**src/rtl/iram_access_ctrl.sv**
```systemverilog
// Monitor access sequencer for the shared 1R1W instruction RAM: drains the fetch
// pipeline while the CPU runs, performs one read or write, then releases the pipeline.
module iram_access_ctrl #(
  parameter int IADR_W    = 12,
  parameter int DRAIN_CYC = 2
) (
  input  logic              clk,
  input  logic              rst_n,
  input  logic              cpu_run,
  input  logic              mon_req,
  input  logic              mon_we,
  input  logic [IADR_W-1:0] mon_adr,
  input  logic [31:0]       mon_wdata,
  output logic              mon_busy,
  output logic              mon_ack,
  output logic [31:0]       mon_rdata,
  output logic              i_read_sel,
  output logic [IADR_W-1:0] i_ram_radr,
  output logic [IADR_W-1:0] i_ram_wadr,
  output logic [31:0]       i_ram_wdata,
  output logic              i_ram_wen,
  input  logic [31:0]       i_ram_rdata,
  output logic              stall,
  output logic              stall_1shot,
  output logic              stall_dly
);

  localparam logic [2:0] ST_IDLE   = 3'd0;
  localparam logic [2:0] ST_DRAIN  = 3'd1;
  localparam logic [2:0] ST_ACCESS = 3'd2;
  localparam logic [2:0] ST_RDWAIT = 3'd3;
  localparam logic [2:0] ST_DONE   = 3'd4;

  localparam logic [3:0] DRAIN_LOAD = 4'(DRAIN_CYC - 1);

  logic [2:0]        state_reg, state_next;
  logic [3:0]        cnt_reg, cnt_next;
  logic              we_reg;
  logic              run_reg;
  logic [IADR_W-1:0] adr_reg;
  logic [31:0]       wdata_reg;
  logic [31:0]       rdata_reg;
  logic              stall_dly_reg;

  logic accept;
  assign accept = (state_reg == ST_IDLE) && mon_req;

  always_comb begin
    state_next = state_reg;
    cnt_next   = cnt_reg;
    case (state_reg)
      ST_IDLE: begin
        if (mon_req) begin
          if (cpu_run) begin
            state_next = ST_DRAIN;
            cnt_next   = DRAIN_LOAD;
          end else begin
            state_next = ST_ACCESS;
          end
        end
      end
      ST_DRAIN: begin
        if (cnt_reg == 4'd0) state_next = ST_ACCESS;
        else                 cnt_next   = cnt_reg - 4'd1;
      end
      ST_ACCESS: state_next = we_reg ? ST_DONE : ST_RDWAIT;
      ST_RDWAIT: state_next = ST_DONE;
      ST_DONE:   state_next = ST_IDLE;
      default:   state_next = ST_IDLE;
    endcase
  end

  always_ff @(posedge clk or negedge rst_n) begin
    if (!rst_n) begin
      state_reg <= ST_IDLE;
      cnt_reg   <= 4'd0;
    end else begin
      state_reg <= state_next;
      cnt_reg   <= cnt_next;
    end
  end

  // Request and the CPU run state are frozen at acceptance; later changes are ignored.
  always_ff @(posedge clk or negedge rst_n) begin
    if (!rst_n) begin
      we_reg    <= 1'b0;
      run_reg   <= 1'b0;
      adr_reg   <= '0;
      wdata_reg <= 32'd0;
    end else if (accept) begin
      we_reg    <= mon_we;
      run_reg   <= cpu_run;
      adr_reg   <= mon_adr;
      wdata_reg <= mon_wdata;
    end
  end

  always_ff @(posedge clk or negedge rst_n) begin
    if (!rst_n) begin
      rdata_reg <= 32'd0;
    end else if (state_reg == ST_RDWAIT) begin
      rdata_reg <= i_ram_rdata;
    end
  end

  always_ff @(posedge clk or negedge rst_n) begin
    if (!rst_n) stall_dly_reg <= 1'b0;
    else        stall_dly_reg <= stall;
  end

  assign mon_busy    = (state_reg != ST_IDLE);
  assign mon_ack     = (state_reg == ST_DONE);
  assign mon_rdata   = rdata_reg;
  // Read port is handed back during DONE so fetch can re-address before the stall lifts.
  assign i_read_sel  = (state_reg == ST_ACCESS) || (state_reg == ST_RDWAIT);
  assign i_ram_radr  = adr_reg;
  assign i_ram_wadr  = adr_reg;
  assign i_ram_wdata = wdata_reg;
  assign i_ram_wen   = (state_reg == ST_ACCESS) && we_reg;
  assign stall       = run_reg && (state_reg != ST_IDLE);
  assign stall_dly   = stall_dly_reg;
  assign stall_1shot = stall && !stall_dly_reg;

endmodule
```
**config.mk**
```make
export PLATFORM = ihp-sg13g2
export DESIGN_NAME = iram_access_ctrl
export DESIGN_NICKNAME = d
export VERILOG_FILES = /design/src/rtl/iram_access_ctrl.sv
export SDC_FILE = /design/constraint.sdc
export NUM_CORES = 1
export LEC_CHECK = 0
export ABC_AREA = 1
export BUFFER_PORTS_ARGS = -buffer_cell sg13g2_buf_2
export CAP_MARGIN = 15
export CORE_ASPECT_RATIO = 1.4
export CORE_MARGIN = 20
export CORE_UTILIZATION = 51
export DETAILED_ROUTE_END_ITERATION = 6
export HOLD_SLACK_MARGIN = 0.06
export PLACE_DENSITY = 0.95
export SLEW_MARGIN = 40
export SYNTH_ARGS = -nofsm -noshare
export SYNTH_HDL_FRONTEND = slang
export SYNTH_SLANG_ARGS = --single-unit
```
**constraint.sdc**
```tcl
create_clock -name clk -period 1.95 [get_ports clk]
set_clock_uncertainty 0.15 [all_clocks]
set_input_delay 0.2925 -clock clk [delete_from_list [all_inputs] [get_ports clk]]
set_output_delay 0.2925 -clock clk [all_outputs]
set_load 0.02 [all_outputs]
```
==> results of run 1 <==
## power by group through the flow
stage          registers (W)  clock network [W]  logic, W
6_report             0.00395            0.00108   0.00266
5_1_grt              0.00402            0.00116   0.00282
4_1_cts              0.00394            0.00110   0.00263
3_5_place_dp         0.00395                  0   0.00253
3_3_place_gp         0.00391                  0   0.00245
2_1_floorplan        0.00432                  0   0.00115
## cell families (layout without fill, tap and decap cells)
logic type,count (synthesis),count (layout)
flops,86,86
buf+inv,33,319
simple gates,38,38
mux,76,76
compound gates,8,8
xor+xnor,1,1
## metal layers
layer	vias up	routed length, µm	track usage (%)
Metal1	1450	-	-
Metal2	1413	11170	32.72
Metal3	102	5936	12.06
Metal4	0	643	0.4594
Metal5	-	0	0
## synth_stat cells
cell,count
buf_4,4
nor2_1,6
nand2_2,2
dfrbpq_1,86
a21oi_1,4
nand4_1,1
nor2b_1,1
nor3_1,3
inv_1,13
buf_8,4
nand2_1,16
nor3_2,1
mux2_1,76
o21ai_1,4
nor2_2,3
nand3_1,5
buf_1,12
xor2_1,1
## worst register-to-register path, stage delays in order (launching register included)
cell	delay [ps]
dfrbpq_1	220
nor2_2	90
nand2_2	80
nor2_2	180
buf_2	190
buf_1	190
mux2_1	200
## path summary, 6_finish.rpt
path / start / to / slack [ps] / depth (start not counted)
max: state_reg[2] / stall_1shot / 520 / 5
min: cpu_run / state_reg[1] / 80 / 4
max reg2reg: state_reg[0] / i_ram_radr[8] / 530 / 6
min reg2reg: run_reg / stall_dly / 160 / 2
max in group asynchronous: rst_n / mon_rdata[12] / 630 / 5
min in group asynchronous: rst_n / i_ram_wdata[24] / 420 / 2
## stage by stage
| step | cell area [µm²] | hold WS, ps | instances | power, W |
|---|---|---|---|---|
| after floorplan | 6312 | 139.8 | 242 | 0.005465 |
| after global placement | 7856 | 149.2 | 423 | 0.006362 |
| after detailed placement | 7856 | 158.5 | 423 | 0.006476 |
| after CTS | 9576 | 61.44 | 528 | 0.007675 |
| after global routing | 9576 | 77.11 | 528 | 0.008003 |
| final | 9576 | 78.15 | 528 | 0.007691 |
## area by class of cell
class                   instances  area, µm²
flip-flops and latches         86       4213
repair buffers                279       3057
fillers                       399       2453
inverters                      13      70.76
multi-input cells             123       1789
clock inverters                10      54.43
clock buffers                  17      391.9
==> impl_metrics.tcl, run 1 <==
set metrics [dict create \
    fin_crit_sh_pct 73.44 \
    fp.dieArea_mm2 0.02300 \
    hold_buffers 78 \
    fmax_mhz 698.3 \
    die_h_um 171.6 \
    tightest_slew_ps 302.4 \
    postCtsSetupBuffers 0 \
    drc 0 \
    core_area_mm2 0.01203 \
    slowest_delay_ps 220 \
    wl_per_cell_um 33.61 \
    synth_comb_area_leader "multiplexers" \
    numCtsBuffers 17 \
    cts_tree "built" \
    cp_num_buf_inv 3 \
    drive_above_1_share_pct 38.26 \
    synth_compound_area_share_pct 1.150 \
    min_path_type "primary input to flip-flop" \
    slew_viol_final 0 \
    cts_sinks 86 \
    antenna_found_initial 0 \
    final-hold-violation-count 0 \
    synth.largest_area_cell "dfrbpq_1" \
    max-cap-violations 0 \
    ctsResizeCount 0 \
    crit_required_ps 1510 \
    fin_nets 601 \
    synthTopCellsByArea "dfrbpq_1 67%, mux2_1 22%, nand2_1 1.8%, buf_8 1.5%, buf_1 1.4%" \
    place.gp.congestion 0.5672 \
    grt_pass1_vias 2961 \
    violations "fanout limit" \
    path_clk_slew_ps 30 \
    power_density_mw_per_mm2 803.1 \
    synthXorXnorAreaFrac_pct 0.2300 \
    power_switching_w 0.002183 \
    io_buffers 175 \
    critPathKind "flip-flop to output pin" \
    startpoint_type "flip-flop" \
    finalSetupViolCount 0 \
    layout_commonest_cell "buf_2" \
    p_int_w 0.005507 \
    layout_common_cells "179 x buf_2, 86 x dfrbpq_1, 78 x dlygate4sd3_1" \
    synth_mux_area_share_pct 21.85 \
    drt.antenna.violating_nets 0 \
    ios 176 \
    via_per_inst 5.616 \
    vias 2965 \
    grt_pass1_wl_um 25230 \
    dpl_worst_slack_ps 522.7 \
    critPathCaptureType "output pin" \
    slew_headroom_pct 87.94 \
    period_needed_ps 1432 \
    seq_area_frac_synth_pct 66.74 \
    grt_usage_pct 10.59 \
    num_antenna_cells 0 \
    comb_power_share_pct 34.6 \
    yosys.area.top_type_share_pct 66.74 \
    place_hpwl_um 12000 \
    drtIter0Drc 125 \
    overflow 0 \
    critPathArrivalTime_ps 990 \
    totalWireLength_um 17750 \
    ys_warn_count 1 \
    drtPass1Iterations 4 \
    cp_slowest_cell "dfrbpq_1" \
    worst_slack_ps 518.0 \
    outcome "finished, violations left" \
    clock_latency_ps 330 \
    clockRootBuffer "buf_4" \
    pwr-share-seq_pct 51.4 \
    rsz0062_at_grt "false" \
    final_core_util_pct 79.61 \
    crit_top_cell "inv_1" \
    cp_max_fo 4 \
    swShare_pct 28.39 \
    timing.setup.tns_ps 0 \
    start_util_pct 52.47 \
    grt_max_degree 17 \
    ir_drop_mv 7.989 \
    rows 34 \
    syn_inst 242 \
    critPathTopFamily "buffers and inverters" \
    clockBufferDepth 2 \
    tap_cells 0 \
    syn2layout_area_growth_pct 51.71 \
    avgSynthCellArea_um2 26.08 \
    fp.dieW_um 134.0 \
    path_cells "inv_1 -> nand2_2 -> inv_1 -> nor3_1 -> buf_2" \
    leakagePower_nw 259.3 \
    synth_area_mm2 0.006312 \
    syn_nets 323 \
    h-tree-depth 4 \
    yosys.area_share.simple_pct 5.116 \
    p_clk_share_pct 14.0 \
    drv_fanout 1 \
    ys_seq_elements 86 \
    netlist-cell-type-count 18 \
]
Note: power is estimated with default switching activity, not from simulation.
==> inputs of run 2 (changes only) <==
- CORE_UTILIZATION: 51 -> 43
- PLACE_DENSITY: 0.95 -> 0.88
- clock period: 1.95 -> 1.25 ns (I/O delays scaled with it)
==> impl_metrics.tcl, run 2 (same netlist as run 1, synthesis figures left out) <==
set metrics [dict create \
    drtPass1Iterations 4 \
    place_hpwl_um 12040 \
    finalSetupViolCount 0 \
    metal2_length_um 10850 \
    fin_nets 627 \
    start_util_pct 44.14 \
    clockRootBuffer "buf_8" \
    vias 3019 \
    tightest_slew_ps 235.4 \
    fp.dieArea_mm2 0.02611 \
    via_per_inst 5.449 \
    clockBufferDepth 2 \
    slew_headroom_pct 90.61 \
    timing.setup.tns_ps 0 \
    comb_power_share_pct 33.6 \
    ir_drop_mv 9.954 \
    numCtsBuffers 17 \
    p_total_w 0.01351 \
    pwr-share-seq_pct 45.6 \
    power_switching_w 0.003688 \
    final_area_mm2 0.01033 \
    die_h_um 183.4 \
    rows 37 \
    h-tree-depth 4 \
    period_needed_ps 1243 \
    cts_sinks 86 \
    path_clk_slew_ps 30 \
    core_area_mm2 0.01430 \
    startpoint_type "flip-flop" \
    critPathArrivalTime_ps 910 \
    io_buffers 175 \
    outcome "finished, violations left" \
    place.gp.congestion 0.5774 \
    dp.cells 431 \
    fin_hold_ws_ps 164.6 \
    fp.dieW_um 142.4 \
    layout_common_cells "184 x buf_2, 84 x dfrbpq_1, 80 x dlygate4sd3_1" \
    drt.antenna.violating_nets 0 \
    clock_latency_ps 290 \
    drc 0 \
    leakagePower_nw 370.5 \
    max-cap-violations 0 \
    grt_usage_pct 8.991 \
    cp_max_fo 4 \
    tap_cells 0 \
    cts_tree "built" \
    violations "fanout limit" \
    rsz0062_at_grt "true" \
    grt_pass1_vias 3088 \
    syn2layout_area_growth_pct 63.70 \
    n_fill_cell 537 \
    overflow 0 \
    drv_fanout 1 \
    p_int_w 0.009827 \
    slew_viol_final 0 \
    fin_crit_sh_pct 99.41 \
    antenna_found_initial 0 \
    drtIter0Drc 112 \
    num_antenna_cells 0 \
    totalWireLength_um 17690 \
    p_clk_share_pct 20.7 \
    final-hold-violation-count 0 \
    grt_max_degree 17 \
    wl_per_cell_um 31.93 \
    min_path_type "flip-flop to flip-flop" \
    dpl-instance-area_mm2 0.008007 \
    critPathCaptureType "output pin" \
    power_density_mw_per_mm2 1308 \
    ios 176 \
    fin_cells 554 \
    fmax_mhz 804.8 \
    swShare_pct 27.29 \
    layout_commonest_cell "buf_2" \
    grt_pass1_wl_um 24780 \
    drive_above_1_share_pct 40.61 \
    crit_required_ps 910 \
    metal3WireLength_um 6357 \
    metal4_wirelength_um 469 \
    critPathKind "flip-flop to output pin" \
]
-- run 2: cell count changes in the layout (fill, tap and decap cells not counted), sizes merged --
cell         change
buf             +24
dlygate4sd3      +2
-- run 2: per-stage QoR --
stage,setup WS (ps),utilization (%)
finish,7.413,72.26
global route,-46.66,72.26
CTS,-38.20,70.90
detailed placement,11.77,56.00
global placement,75.95,56.00
floorplan,148.4,-
-- run 2: layout make-up --
class / count / area [µm²] / share of cell area [%]
Sequential cell: 86 / 4217 / 40.81
Timing Repair Buffer: 305 / 3417 / 33.06
Multi-Input combinational cell: 123 / 1814 / 17.56
Clock buffer: 17 / 749.3 / 7.252
Inverter: 13 / 81.65 / 0.7902
Clock inverter: 10 / 54.43 / 0.5268
-- run 2: routing by layer --
metal | global-route usage (%) | up-vias | part of all wire (%)
Metal1 | - | 1502 | -
Metal2 | 25.70 | 1427 | 61
Metal3 | 11.46 | 86 | 36
Metal4 | 0.4583 | 4 | 2.7
Metal5 | 0 | - | 0.062
-- run 2: worst paths after layout --
| kind | slack, ps | end | cells past startpoint | from |
|---|---|---|---|---|
| max in group asynchronous | 200 | i_ram_radr[8] | 4 | rst_n |
| min in group asynchronous | 420 | i_ram_wdata[23] | 3 | rst_n |
| worst min register to register | 160 | i_ram_wdata[26] | 1 | i_ram_wdata[26] |
| worst max-delay path | 7 | i_ram_wen | 5 | state_reg[1] |
| worst min-delay path | 160 | i_ram_wdata[26] | 1 | i_ram_wdata[26] |
| worst max register to register | 20 | i_ram_radr[9] | 6 | state_reg[1] |
-- run 2: power groups by stage --
stage / registers, W / clock network, W / logic (W)
2_1_floorplan: 0.00674 / 0 / 0.00179
3_3_place_gp: 0.00610 / 0 / 0.00398
3_5_place_dp: 0.00615 / 0 / 0.00408
4_1_cts: 0.00613 / 0.00282 / 0.00427
5_1_grt: 0.00627 / 0.00294 / 0.00482
6_report: 0.00617 / 0.00280 / 0.00455
-- run 2: repair_timing --
action	4_1_cts	5_1_grt
hold buffers	80	0
pin swaps	0	5
hold endpoints to repair	82	0
setup buffers	0	16
setup endpoints to repair	4	21
resized for setup	6	14
-- run 2: critical path, cell delays in order (launching register included) --
cell and delay (ps):
dfrbpq_2 210, inv_2 40, nor2_2 80, inv_2 40, nor3_2 110, buf_2 130
==> inputs of run 3 (changes only) <==
- SETUP_SLACK_MARGIN: default -> 0.5
==> impl_metrics.tcl, run 3 (same netlist as run 1, synthesis figures left out) <==
set metrics [dict create \
    grt_pass1_vias 3555 \
    n_fill_cell 311 \
    syn2layout_area_growth_pct 104.3 \
    period_needed_ps 1244 \
    r2r_end "mon_rdata[28]" \
    io_buffers 175 \
    wl_per_cell_um 39.74 \
    cts_tree "built" \
    tightest_slew_ps 246.9 \
    p_total_w 0.01778 \
    drv_fanout 1 \
    drtIter0Drc 339 \
    max-cap-violations 0 \
    drc 0 \
    crit_required_ps 1270 \
    critPathKind "flip-flop to flip-flop" \
    slew_headroom_pct 90.15 \
    seqCellArea_mm2 0.004358 \
    via_per_inst 5.841 \
    startpoint_type "flip-flop" \
    grt_max_degree 17 \
    power_density_mw_per_mm2 1379 \
    fp.dieArea_mm2 0.02611 \
    drt.antenna.violating_nets 0 \
    p_clk_share_pct 16.6 \
    dpl_worst_slack_ps 66.36 \
    rsz0062_at_grt "true" \
    cts_sinks 86 \
    crit-reg2reg-launch "state_reg[1]" \
    overflow 0 \
    pwr-share-seq_pct 38.1 \
    rrSetupSlack_ps 6 \
    slew_viol_final 0 \
    layout_common_cells "109 x buf_1, 108 x buf_8, 96 x buf_2" \
    final-hold-violation-count 0 \
    leakagePower_nw 291.5 \
    critPathArrivalTime_ps 1260 \
    ios 176 \
    outcome "finished, violations left" \
    timing.setup.tns_ps 0 \
    vias 3773 \
    multi_input_area_mm2 0.001842 \
    num_antenna_cells 0 \
    clockRootBuffer "buf_8" \
    path_clk_slew_ps 30 \
    fin_nets 715 \
    numCtsBuffers 17 \
    totalWireLength_um 25670 \
    ir_drop_mv 9.687 \
    finalSetupViolCount 0 \
    power_switching_w 0.004916 \
    clock_latency_ps 290 \
    fmax_mhz 803.6 \
    die_h_um 183.4 \
    min_path_type "primary input to async pin" \
    violations "fanout limit" \
    tap_cells 0 \
    antenna_found_initial 0 \
    fin_cells 646 \
    fin_crit_sh_pct 99.56 \
    start_util_pct 44.14 \
    clockBufferDepth 2 \
    layout_commonest_cell "buf_1" \
    dp.cells 428 \
    grt_usage_pct 11.77 \
    swShare_pct 27.66 \
    place.gp.congestion 0.5493 \
    cp_max_fo 4 \
    core_area_mm2 0.01430 \
    final_core_util_pct 90.18 \
    hold_buffers 77 \
    grt_pass1_wl_um 31710 \
    fp.dieW_um 142.4 \
    comb_power_share_pct 45.3 \
    critPathCaptureType "flip-flop" \
    p_int_w 0.01286 \
    place_hpwl_um 11900 \
    rows 37 \
    r2r_cells 7 \
    drtPass1Iterations 4 \
    h-tree-depth 4 \
    worst_slack_ps 5.531 \
    drive_above_1_share_pct 51.24 \
]
==> run 3: cell count changes in the layout (fill, tap and decap cells not counted), sizes merged <==
| cell | before | now |
|---|---|---|
| dlygate4sd3 | 80 | 77 |
| buf | 242 | 337 |
==> run 3: worst max path at each step <==
stage                            start             end  slack [ps]  cells past startpoint
final                     state_reg[1]   mon_rdata[28]           6                      7
after global routing      state_reg[1]   mon_rdata[28]         -20                      7
after CTS                 state_reg[1]       i_ram_wen          70                      5
after detailed placement  state_reg[0]   i_ram_radr[7]          70                      6
after global placement    state_reg[1]   i_ram_radr[5]         100                      6
after floorplan           state_reg[1]  i_ram_radr[10]         160                      6
==> run 3: final cells by class <==
type,count,area share (%)
Inverter,13,0.6613
Timing Repair Buffer,393,44.80
Clock buffer,21,6.036
Multi-Input combinational cell,123,14.28
Sequential cell,86,33.80
Clock inverter,10,0.4221
==> run 3: power groups by stage <==
stage | combinational, W | sequential (W) | clock, W
finish | 0.00805 | 0.00678 | 0.00295
global route | 0.00840 | 0.00685 | 0.00305
CTS | 0.00720 | 0.00657 | 0.00286
detailed placement | 0.00405 | 0.00616 | 0
global placement | 0.00398 | 0.00610 | 0
floorplan | 0.00191 | 0.00675 | 0
==> run 3: layer usage <==
metal / track usage (%) / part of all wire (%) / routed length, µm
Metal2: 34.14 / 60 / 15340
Metal3: 13.61 / 33 / 8558
Metal4: 1.868 / 6.9 / 1770
Metal5: 0 / 0 / 0
==> run 3: repair_timing <==
action	4_1_cts	5_1_grt
hold endpoints to repair	83	4
resized for setup	211	25
setup buffers	75	35
pin swaps	6	16
endpoints found under the setup margin	180	183
==> run 3: worst max-delay path, cell delays in order, from the launching register on <==
cell and delay [ps]:
dfrbpq_2 190, inv_1 40, nor2_2 100, buf_2 120
nand2_2 150, buf_8 140, buf_8 80, mux2_1 150
==> run 3: through the flow <==
| step | instance area, µm² | hold slack [ps] |
|---|---|---|
| after floorplan | 6428 | 130.2 |
| after global placement | 8011 | 157.9 |
| after detailed placement | 8011 | 158.5 |
| after CTS | 12510 | 8.398 |
| after global routing | 12890 | 39.64 |
| final | 12890 | 44.97 |
